==> config.mk <==
export PLATFORM = asap7
export DESIGN_NAME = clk_div_sched
export DESIGN_NICKNAME = d
export VERILOG_FILES = /design/src/rtl/clk_div_pkg.sv /design/src/rtl/rr_arbiter.sv /design/src/rtl/clk_div_sched.sv
export SDC_FILE = /design/constraint.sdc
export NUM_CORES = 1
export LEC_CHECK = 0
export ABC_AREA = 1
export BUFFER_PORTS_ARGS = -buffer_cell BUFx2_ASAP7_75t_R
export CAP_MARGIN = 20
export CORE_MARGIN = 2
export CORE_UTILIZATION = 50
export CORNER = WC
export CTS_BUF_LIST = BUFx4_ASAP7_75t_R
export CTS_CLUSTER_DIAMETER = 20
export DETAILED_ROUTE_END_ITERATION = 8
export PLACE_DENSITY_LB_ADDON = 0.1
export SYNTH_ARGS = -nofsm -noshare
export SYNTH_HDL_FRONTEND = slang
export SYNTH_HIERARCHICAL = 1
export SYNTH_MINIMUM_KEEP_SIZE = 0
export SYNTH_SLANG_ARGS = --single-unit
export TNS_END_PERCENT = 1
==> constraint.sdc <==
# times in ps, capacitances in fF
create_clock -name CLK -period 1245 [get_ports CLK]
set_input_delay 124.5 -clock CLK [delete_from_list [all_inputs] [get_ports CLK]]
set_output_delay 124.5 -clock CLK [all_outputs]
set_load 1 [all_outputs]
==> src/rtl/clk_div_pkg.sv <==
// Shared types and helpers for the clock-divider scheduler: FSM state encoding,
// default widths and the round-robin pick function used by the arbiter.
package clk_div_pkg;

  typedef enum logic [1:0] {
    IDLE  = 2'd0,
    PEND  = 2'd1,
    OWN   = 2'd2,
    DRAIN = 2'd3
  } state_e;

  localparam int DEF_CNT_W = 4;
  localparam int DEF_TAP_W = 2;
  localparam int MAX_REQ   = 32;

  // Index of the first set request at or after ptr, wrapping at n; 0 if none.
  function automatic int rr_pick(input logic [MAX_REQ-1:0] req, input int n, input int ptr);
    int idx;
    rr_pick = 0;
    for (int i = MAX_REQ - 1; i >= 0; i--) begin
      if (i < n) begin
        idx = ptr + i;
        if (idx >= n) idx = idx - n;
        if (req[idx[4:0]]) rr_pick = idx;
      end
    end
  endfunction

endpackage

==> src/rtl/rr_arbiter.sv <==
// Combinational round-robin arbiter: first active request starting at ptr,
// returned both as an index and as a one-hot vector.
module rr_arbiter
  import clk_div_pkg::*;
#(
  parameter int N_REQ = 4,
  parameter int IDX_W = 2
) (
  input  logic [N_REQ-1:0] req,
  input  logic [IDX_W-1:0] ptr,
  output logic [N_REQ-1:0] winner,
  output logic [IDX_W-1:0] winner_idx,
  output logic             valid
);

  logic [MAX_REQ-1:0] req_ext;

  always_comb begin
    req_ext              = '0;
    req_ext[N_REQ-1:0]   = req;
    winner_idx           = IDX_W'(rr_pick(req_ext, N_REQ, int'(ptr)));
    valid                = |req;
    winner               = valid ? (N_REQ'(1) << winner_idx) : '0;
  end

endmodule

==> src/rtl/clk_div_sched.sv <==
// Shared power-of-two clock divider with round-robin ownership. Owner and tap
// only change on counter wrap, so div_clk never produces a truncated pulse.
module clk_div_sched
  import clk_div_pkg::*;
#(
  parameter int N_REQ    = 4,
  parameter int CNT_W    = DEF_CNT_W,
  parameter int TAP_W    = DEF_TAP_W,
  parameter int MAX_HOLD = 8
) (
  input  logic                   CLK,
  input  logic                   RESET,
  input  logic [N_REQ-1:0]       req,
  input  logic [N_REQ*TAP_W-1:0] tap_sel,
  output logic [N_REQ-1:0]       gnt,
  output logic                   div_clk,
  output logic                   div_en,
  output logic [TAP_W-1:0]       active_tap,
  output logic                   busy
);

  localparam int IDX_W  = (N_REQ > 1) ? $clog2(N_REQ) : 1;
  localparam int HOLD_W = $clog2(MAX_HOLD + 1);
  localparam logic [HOLD_W-1:0] HOLD_MAX = HOLD_W'(MAX_HOLD);
  localparam logic [IDX_W-1:0]  LAST_IDX = IDX_W'(N_REQ - 1);

  state_e             state_q, state_d;
  logic [CNT_W-1:0]   cnt_q, cnt_d;
  logic [IDX_W-1:0]   owner_q, owner_d;
  logic [TAP_W-1:0]   pend_tap_q, pend_tap_d;
  logic [TAP_W-1:0]   active_tap_q, active_tap_d;
  logic [IDX_W-1:0]   rr_ptr_q, rr_ptr_d;
  logic [HOLD_W-1:0]  hold_q, hold_d;
  logic [N_REQ-1:0]   gnt_q, gnt_d;
  logic               div_clk_q, div_clk_d;
  logic               div_en_q, div_en_d;

  logic [N_REQ-1:0]   arb_onehot;
  logic [IDX_W-1:0]   arb_idx;
  logic               arb_valid;
  logic [TAP_W-1:0]   arb_tap;
  logic               wrap;
  logic               others_pending;
  logic               take_arb;

  rr_arbiter #(
    .N_REQ (N_REQ),
    .IDX_W (IDX_W)
  ) u_arb (
    .req        (req),
    .ptr        (rr_ptr_q),
    .winner     (arb_onehot),
    .winner_idx (arb_idx),
    .valid      (arb_valid)
  );

  assign arb_tap        = tap_sel[arb_idx*TAP_W +: TAP_W];
  assign wrap           = &cnt_q;
  assign others_pending = |(req & ~gnt_q);

  always_comb begin
    // NOTE: every combinational output gets a default first so no path can infer a latch.
    state_d      = state_q;
    cnt_d        = cnt_q + 1'b1;
    owner_d      = owner_q;
    pend_tap_d   = pend_tap_q;
    active_tap_d = active_tap_q;
    rr_ptr_d     = rr_ptr_q;
    hold_d       = hold_q;
    gnt_d        = gnt_q;
    take_arb     = 1'b0;

    unique case (state_q)
      IDLE: begin
        if (arb_valid) begin
          state_d    = PEND;
          owner_d    = arb_idx;
          pend_tap_d = arb_tap;
        end
      end
      PEND: begin
        if (!req[owner_q]) begin
          state_d = IDLE;
        end else if (wrap) begin
          state_d      = OWN;
          gnt_d        = N_REQ'(1) << owner_q;
          active_tap_d = pend_tap_q;
          hold_d       = '0;
          rr_ptr_d     = (owner_q == LAST_IDX) ? '0 : owner_q + 1'b1;
        end
      end
      OWN: begin
        if (wrap) begin
          if (!req[owner_q] || (hold_q == HOLD_MAX && others_pending)) begin
            take_arb = 1'b1;
          end else if (hold_q != HOLD_MAX) begin
            hold_d = hold_q + 1'b1;
          end
        end else if (!req[owner_q]) begin
          // Grant drops now, but the current tap keeps running until the wrap.
          state_d = DRAIN;
          gnt_d   = '0;
        end
      end
      DRAIN: begin
        if (wrap) take_arb = 1'b1;
      end
      default: state_d = IDLE;
    endcase

    if (take_arb) begin
      if (arb_valid) begin
        state_d      = OWN;
        owner_d      = arb_idx;
        gnt_d        = arb_onehot;
        active_tap_d = arb_tap;
        hold_d       = '0;
        rr_ptr_d     = (arb_idx == LAST_IDX) ? '0 : arb_idx + 1'b1;
      end else begin
        state_d = IDLE;
        gnt_d   = '0;
      end
    end

    div_clk_d = (state_d == OWN || state_d == DRAIN) ? cnt_d[active_tap_d] : 1'b0;
    div_en_d  = div_clk_d & ~div_clk_q;
  end

  // NOTE: state flops use non-blocking assignments so every flop samples pre-edge values.
  always_ff @(posedge CLK or posedge RESET) begin
    if (RESET) begin
      state_q      <= IDLE;
      cnt_q        <= '0;
      owner_q      <= '0;
      pend_tap_q   <= '0;
      active_tap_q <= '0;
      rr_ptr_q     <= '0;
      hold_q       <= '0;
      gnt_q        <= '0;
      div_clk_q    <= 1'b0;
      div_en_q     <= 1'b0;
    end else begin
      state_q      <= state_d;
      cnt_q        <= cnt_d;
      owner_q      <= owner_d;
      pend_tap_q   <= pend_tap_d;
      active_tap_q <= active_tap_d;
      rr_ptr_q     <= rr_ptr_d;
      hold_q       <= hold_d;
      gnt_q        <= gnt_d;
      div_clk_q    <= div_clk_d;
      div_en_q     <= div_en_d;
    end
  end

  assign gnt        = gnt_q;
  assign div_clk    = div_clk_q;
  assign div_en     = div_en_q;
  assign active_tap = active_tap_q;
  assign busy       = (state_q != IDLE);

endmodule

After elaboration in Yosys (flattened, before gate mapping)
Cells that the tools add are included.
{"block": "word_totals", "latchBits": 0, "mem_bits_rw": 0, "out_inout_bits": 9, "elab_cells": 127, "regBits": 24, "mem_bits_ro": 0, "input_bits": 14, "n_memories": 0}
{"block": "classes", "eq_ne": 13, "n_mux": 64, "n_shift": 3, "n_div": 0, "n_addsub": 11, "order_cmp": 10, "bitwise_logic": 4, "multipliers": 0, "reduce_logical": 12}
{"operator": "32-bit by 4-bit >= comparator with 1-bit output (second input constant)", "count": 3}
{"operator": "2-bit two-way mux", "count": 27}
{"operator": "4-bit two-way mux", "count": 13}
{"operator": "5-bit by 6-bit less-than comparator with 1-bit output (second input constant)", "count": 4}
{"operator": "1-bit binary-select mux with 5-bit select", "count": 4}
{"operator": "5-bit two-way mux", "count": 4}
{"operator": "4-bit one-hot mux with 2 select lines", "count": 2}
{"operator": "2-bit == test (second input constant)", "count": 6}
{"operator": "3-bit inequality test (second input constant)", "count": 4}
{"operator": "3-bit by 3-bit subtractor with 4-bit output (second input constant)", "count": 3}
{"operator": "1-bit two-way mux", "count": 10}
{"operator": "4-bit by 1-bit adder with 4-bit output (second input constant)", "count": 2}
{"operator": "4-bit OR reduction", "count": 2}
{"operator": "8-bit by 4-bit indexed part select with 2-bit output", "count": 1}
{"operator": "1-bit by 2-bit left shift with 4-bit output (first input constant)", "count": 2}
{"operator": "2-bit by 2-bit adder with 3-bit output (second input constant)", "count": 2}
{"operator": "2-bit by 3-bit less-than comparator with 1-bit output (second input constant)", "count": 2}
{"operator": "2-bit one-hot mux with 3 select lines", "count": 1}
{"operator": "5-bit AND reduction", "count": 1}
{"operator": "2-bit by 1-bit adder with 2-bit output (second input constant)", "count": 2}
{"operator": "4-bit AND", "count": 1}
{"operator": "1-bit binary-select mux with 2-bit select", "count": 2}
{"operator": "4-bit == test (second input constant)", "count": 1}
{"operator": "4-bit inequality test (second input constant)", "count": 1}
{"operator": "16 further kinds", "count": 17}

Longest topological paths before layout
{"block": "logic_depth", "word_depth": 16, "depth_mapped": 20, "mapped_depth_nobuf": 20}

By module
The synthesis kept the hierarchy.
{"module": "clk_div_sched", "area_each_um2": 23.897, "seq_area_each_um2": 9.098, "instances": 1, "cells_per_inst": 184}
{"module": "rr_arbiter", "area_each_um2": 5.905, "seq_area_each_um2": 0.000, "instances": 1, "cells_per_inst": 60}

Least setup slack after synthesis
OpenSTA, ideal clock, no wires.
{"block": "synth_timing", "kind": "flip-flop to flip-flop", "from": "reg rr_ptr_q[0]", "to": "reg div_en_q, in the netlist div_en", "stages_incl_launch_ff": 21, "slack_ps": 581.2, "arrival_time_ps": 627.9, "n_path_buf": 1, "required_ps": 1209.1, "period_less_slack_ps": 663.8, "setup_time_ps": 35.9, "cell_sequence": "DFFASRHQNx1 > INVx1 > BUFx6f > AND2x2 > NOR2x2 > NOR2x2 > NOR2x1 > AOI21x1 > NAND2x1 > NAND2x1 > INVx1 > OA21x2 > OA21x2 > AO21x1 > INVx1 > NAND2x1 > OAI21x1 > INVx3 > AOI21x1 > OAI21x1 > NOR2x1"}
{"block": "synth_via", "elab_chain_len": 16, "elab_cells_between_ends": 34, "cone_classes": "7 x add/sub; 4 x order compare; 1 x shift; 21 x mux; 1 x bitwise"}
{"item": "start, declared", "line_no": "clk_div_sched.sv:32", "text": "logic [IDX_W-1:0] rr_ptr_q, rr_ptr_d;"}
{"item": "start signal, assigned", "line_no": "clk_div_sched.sv:148", "text": "rr_ptr_q <= rr_ptr_d;"}
{"item": "2-bit by 2-bit adder with 3-bit output", "line_no": "clk_div_pkg.sv:22", "text": "idx = ptr + i;"}
{"item": "32-bit by 4-bit >= comparator with 1-bit output / 3-bit by 3-bit subtractor with 4-bit output (equally long branches)", "line_no": "clk_div_pkg.sv:23", "text": "if (idx >= n) idx = idx - n;"}
{"item": "5-bit two-way mux", "line_no": "clk_div_pkg.sv:23"}
{"item": "1-bit binary-select mux with 5-bit select", "line_no": "clk_div_pkg.sv:24", "text": "if (req[idx[4:0]]) rr_pick = idx;"}
{"item": "1-bit two-way mux (not written as such)", "line_no": "clk_div_pkg.sv:24"}
{"item": "2-bit two-way mux (3 in a row)", "line_no": "clk_div_pkg.sv:24"}
{"item": "2-bit two-way mux (*)", "line_no": "clk_div_pkg.sv:24"}
{"item": "via arb_idx[0]", "line_no": "clk_div_sched.sv:39", "text": "logic [IDX_W-1:0] arb_idx;"}
{"item": "8-bit by 4-bit indexed part select with 2-bit output (*)", "line_no": "clk_div_sched.sv:57", "text": "assign arb_tap = tap_sel[arb_idx*TAP_W +: TAP_W];"}
{"item": "2-bit two-way mux (*)", "line_no": "clk_div_sched.sv:112", "text": "if (arb_valid) begin"}
{"item": "2-bit two-way mux (*)", "line_no": "clk_div_sched.sv:111", "text": "if (take_arb) begin"}
{"item": "via active_tap_d[1]", "line_no": "clk_div_sched.sv:31", "text": "logic [TAP_W-1:0] active_tap_q, active_tap_d;"}
{"item": "1-bit binary-select mux with 2-bit select (*)", "line_no": "clk_div_sched.sv:125", "text": "div_clk_d = (state_d == OWN || state_d == DRAIN) ? cnt_d[active_tap_d] : 1'b0;"}
{"item": "1-bit two-way mux (not written as such) (*)", "line_no": "clk_div_sched.sv:125"}
{"item": "1-bit two-way mux (*)", "line_no": "clk_div_sched.sv:125"}
{"item": "1-bit AND (*)", "line_no": "clk_div_sched.sv:126", "text": "div_en_d = div_clk_d & ~div_clk_q;"}
{"item": "via div_en_d", "line_no": "clk_div_sched.sv:36", "text": "logic div_en_q, div_en_d;"}
{"item": "end signal, assigned", "line_no": "clk_div_sched.sv:152", "text": "div_en_q <= div_en_d;"}
{"item": "end, declared", "line_no": "clk_div_sched.sv:36"}
Mark *: on every way through the listed nets, which the timed path passes. The rest lies on a longest branch. The select of a mux whose other input is x is not followed.
A chain may end at the register's enable or synchronous reset.

Worst setup path in the final report
Same ends and word-level chain as after synthesis.

==> impl_metrics.prom <==
# TYPE chip_impl_metric gauge
chip_impl_info{name="outcome",value="finished clean"} 1
chip_impl_metric{name="synth.avg_cell_area",unit="µm²"} 0.122
chip_impl_metric{name="synthDistinctLibCells",unit=""} 33
chip_impl_metric{name="cts-buffers-inserted",unit=""} 3
chip_impl_metric{name="first_iter_violations",unit=""} 49
chip_impl_metric{name="instances_no_fill",unit=""} 343
chip_impl_metric{name="floorplan.die_area",unit="µm²"} 137
chip_impl_metric{name="cts_hold_buffers",unit=""} 0
chip_impl_metric{name="layout_min_cycle_time",unit="ps"} 779
chip_impl_metric{name="detailed_place_hpwl",unit="µm"} 444
chip_impl_metric{name="wl_per_cell",unit="µm"} 1.54
chip_impl_metric{name="clock_h_tree_levels",unit=""} 1
chip_impl_metric{name="final.setup.worst_slack",unit="ps"} 466
chip_impl_metric{name="synth_cells",unit=""} 244
chip_impl_metric{name="worst_hold_path.num_cells",unit=""} 0
chip_impl_metric{name="place_congestion",unit=""} 0.543
chip_impl_metric{name="max_freq",unit="GHz"} 1.28
chip_impl_metric{name="tritoncts_num_sinks",unit=""} 24
chip_impl_metric{name="final-seq-area",unit="µm²"} 9.10
chip_impl_metric{name="layout-drive-gt1-share",unit="%"} 21.6
chip_impl_metric{name="drt-total-wl",unit="µm"} 529
chip_impl_info{name="worst_setup_path_start_kind",value="register"} 1
chip_impl_metric{name="post_synth_instance_area",unit="µm²"} 29.8
chip_impl_metric{name="buffer_ports.inserted",unit=""} 22
chip_impl_metric{name="timing.final.crit_share",unit="%"} 62.6
chip_impl_metric{name="worst-endpoint-required",unit="ps"} 1299
chip_impl_info{name="critPathSlowestCell",value="INVx1"} 1
chip_impl_metric{name="synth-seq-cells",unit=""} 24
chip_impl_metric{name="placed_area",unit="µm²"} 33.2
chip_impl_metric{name="ioPinCount",unit=""} 23
chip_impl_info{name="setup_repair_after_global_routing_missed_its_margin",value="false"} 1
chip_impl_metric{name="floorplan.die.height",unit="µm"} 11.7
chip_impl_metric{name="worstPathMaxFanout",unit=""} 13
chip_impl_metric{name="multi_input_area",unit="µm²"} 17.6
chip_impl_metric{name="insertion_delay",unit="ps"} 78
chip_impl_metric{name="design.core.area",unit="µm²"} 58.0
chip_impl_info{name="crit_type",value="register to register"} 1
chip_impl_metric{name="global_route.overflow_total",unit=""} 0
chip_impl_info{name="crit_family",value="buffers and inverters"} 1
chip_impl_metric{name="max_cap_violations",unit=""} 0
chip_impl_metric{name="setup_tns",unit="ps"} 0
chip_impl_metric{name="cts-root-to-sink-buffers",unit=""} 2
chip_impl_metric{name="cellPowerDensity",unit="nW/µm²"} 4100
chip_impl_metric{name="worst_setup_hold_path_clk_slew",unit="ps"} 42
chip_impl_metric{name="post-place-ws",unit="ps"} 465
chip_impl_metric{name="n_fill_cell",unit=""} 346
chip_impl_metric{name="hold_viol_final",unit=""} 0
chip_impl_metric{name="cellLeakagePower",unit="nW"} 309
chip_impl_metric{name="antenna_cells_inserted",unit=""} 0
chip_impl_metric{name="timing.max_slew.rel_slack",unit="%"} 42.5
chip_impl_metric{name="route.vias.total",unit=""} 2069
chip_impl_metric{name="nets",unit=""} 302
chip_impl_metric{name="power.ir.vdd_worst",unit="µV"} 946
chip_impl_metric{name="vias_per_cell",unit=""} 6.03
chip_impl_metric{name="crit_arrival",unit="ps"} 833
chip_impl_info{name="crit_path_cell_trace",value="INVx1 > INVx2 > NAND2x1 > AOI21x1 > NOR2x1 > INVx1 > AOI21x1 > NAND2x1 > NAND2x1 > INVx1 > OA21x2 > OA21x2 > AO21x1 > INVx1 > NAND2x1 > OAI21x1 > INVx3 > AOI21x1 > OAI21x1 > NOR2x1"} 1
chip_impl_metric{name="grt_first_pass_wirelength",unit="µm"} 898
chip_impl_metric{name="antenna_nets_post_route",unit=""} 0
chip_impl_metric{name="synth_sequential_area_ratio",unit="%"} 30.5
chip_impl_info{name="master_cell_of_the_clock_root_buffer",value="BUFx4"} 1
chip_impl_metric{name="area_growth_from_synthesis_to_layout",unit="%"} 12.6
chip_impl_metric{name="timing.reg2reg.worst_path_depth",unit=""} 20
chip_impl_info{name="worstSetupEndpointType",value="register"} 1
chip_impl_metric{name="critical_path.n_buffers_inverters",unit=""} 6
chip_impl_metric{name="remaining_drc_errors",unit=""} 0
chip_impl_metric{name="hold_ws",unit="ps"} 93.7
chip_impl_metric{name="worst_clock_skew",unit="ps"} 5.32
chip_impl_metric{name="synth.yosys.warnings",unit=""} 33
chip_impl_metric{name="initial_core_utilization",unit="%"} 51.4
chip_impl_metric{name="measured_slew_at_the_worst_slew_check_pin",unit="ps"} 184
chip_impl_metric{name="critical_path.max_stage_delay",unit="ps"} 92
chip_impl_metric{name="grt_resource_usage_total",unit="%"} 4.93
chip_impl_metric{name="floorplan.die.width",unit="µm"} 11.7
chip_impl_metric{name="first_pass_iteration_count_of_the_detailed_router",unit=""} 3
chip_impl_metric{name="finalPower",unit="mW"} 0.137
chip_impl_metric{name="slew_violations",unit=""} 0
chip_impl_metric{name="cts_post_setup_buffers_inserted",unit=""} 0
chip_impl_metric{name="final_design_area_no_fill",unit="µm²"} 33.5
chip_impl_info{name="holdCritPathClass",value="register to register"} 1
chip_impl_metric{name="placed_cells_incl_taps",unit=""} 339
chip_impl_info{name="tritoncts_clock_tree",value="built"} 1
chip_impl_metric{name="core_util_final",unit="%"} 57.9
chip_impl_metric{name="setup_viol",unit=""} 0
chip_impl_metric{name="path_depth",unit=""} 20
chip_impl_metric{name="vias_in_the_first_global_route",unit=""} 1894
chip_impl_metric{name="row_count",unit=""} 28
chip_impl_metric{name="grt_max_degree",unit=""} 25
chip_impl_metric{name="cts-resized-gates",unit=""} 0
-- state kept, by name, indices dropped and copies added, names as in the netlist --
signal,count
rr_ptr_q,2
active_tap,2
hold_q,4
div_en,1
state_q,2
cnt_q,4
div_clk,1
gnt,4
owner_q,2
pend_tap_q,2
-- where the power goes --
part | leakage (nW) | switching (mW) | internal, mW
Combinational | 249 | 0.0523 | 0.0408
Clock | 6.01 | 0.00575 | 0.00370
Sequential | 53.6 | 0.00836 | 0.0262
Total | 309 | 0.0665 | 0.0707
-- cells in the mapped netlist (all sizes together) --
library cell / instances / area (µm²)
INV: 43 / 2.11
NAND2: 31 / 2.77
NOR2: 30 / 2.80
DFFASRHQN: 24 / 9.10
AO21: 22 / 1.92
AOI21: 20 / 2.33
OAI21: 20 / 2.33
AND2: 13 / 1.25
BUF: 7 / 0.948
OA21: 5 / 0.510
XOR2: 5 / 0.802
AND4: 4 / 0.408
OR3: 4 / 0.350
AOI22: 3 / 0.437
AND3: 2 / 0.175
AO221: 2 / 0.292
NAND3: 2 / 0.452
NOR3: 2 / 0.321
OR4: 2 / 0.204
AO32: 1 / 0.117
OA211: 1 / 0.117
TIEHI: 1 / 0.0437
-- worst paths after layout --
| path | start | end | slack, ps |
|---|---|---|---|
| min reg2reg | cnt_q[0] | cnt_q[0] | 94 |
| max in group asynchronous | RESET | rr_ptr_q[1] | 1102 |
| min in group asynchronous | RESET | hold_q[2] | 101 |
| max reg2reg | rr_ptr_q[0] | div_en | 466 |
| max | rr_ptr_q[0] | div_en | 466 |
| min | cnt_q[0] | cnt_q[0] | 94 |
-- metal layers --
layer  wire [µm]  share of wire, %  track usage, %  vias up
M1             -                 -               -      847
M2           223                42            11.8     1131
M3           243                46            9.18       76
M4            48               9.1            1.81       15
M5            15               2.8            1.17        0
M6             0                 0               0        0
M7             0                 0               0        -
-- cell type report --
class                           instances  area share [%]
Timing Repair Buffer                   23            5.00
Tie cell                               24            3.13
Multi-Input combinational cell        169            52.5
Inverter                               43            6.30
Clock buffer                            3           0.913
Clock inverter                          1           0.217
Sequential cell                        24            27.1
Tap cell                               56            4.87
-- cells in the final DEF, fill, tap and decap left out --
master | synthesis | routed
AND2x2 | 11 | 11
AND2x4 | 2 | 2
AND3x1 | 2 | 2
AND4x1 | 4 | 4
AO21x1 | 22 | 22
AO221x1 | 2 | 2
AO32x1 | 1 | 1
AOI21x1 | 20 | 20
AOI22x1 | 3 | 3
BUFx2 | 1 | 23
BUFx4 | 0 | 3
DFFASRHQNx1 | 24 | 24
INVx1 | 37 | 37
INVx2 | 2 | 2
INVx3 | 2 | 3
INVx4 | 1 | 1
INVx8 | 1 | 1
NAND2x1 | 30 | 30
NAND2x2 | 1 | 1
NAND3x1 | 1 | 1
NAND3x2 | 1 | 1
NOR2x1 | 27 | 27
NOR2x2 | 3 | 3
NOR3x1 | 2 | 2
OA211x2 | 1 | 1
OA21x2 | 5 | 5
OAI21x1 | 20 | 20
OR3x1 | 4 | 4
OR4x1 | 2 | 2
TIEHIx1 | 1 | 24
XOR2x2 | 5 | 5
-- cells by family (layout without fill, tap and decap cells) --
kind of cell,Yosys count,count (layout),synth area share (%)
AOI/OAI and AO/OA,74,74,27.1
buffers and inverters,50,70,10.3
other,1,24,0.147
DFF,24,24,30.5
and+or+nand+nor,90,90,29.3
xor gates and xnor gates,5,5,2.69
-- worst reg2reg max path: cells and delay by family, from the launching register on --
| family | cells | stage delay (ps) |
|---|---|---|
| AO/OA/AOI/OAI | 8 | 231 |
| buffers and inverters | 6 | 253 |
| flip-flops | 1 | 91 |
| AND/OR/NAND/NOR | 6 | 181 |
Note: power is estimated with default switching activity, not from simulation.
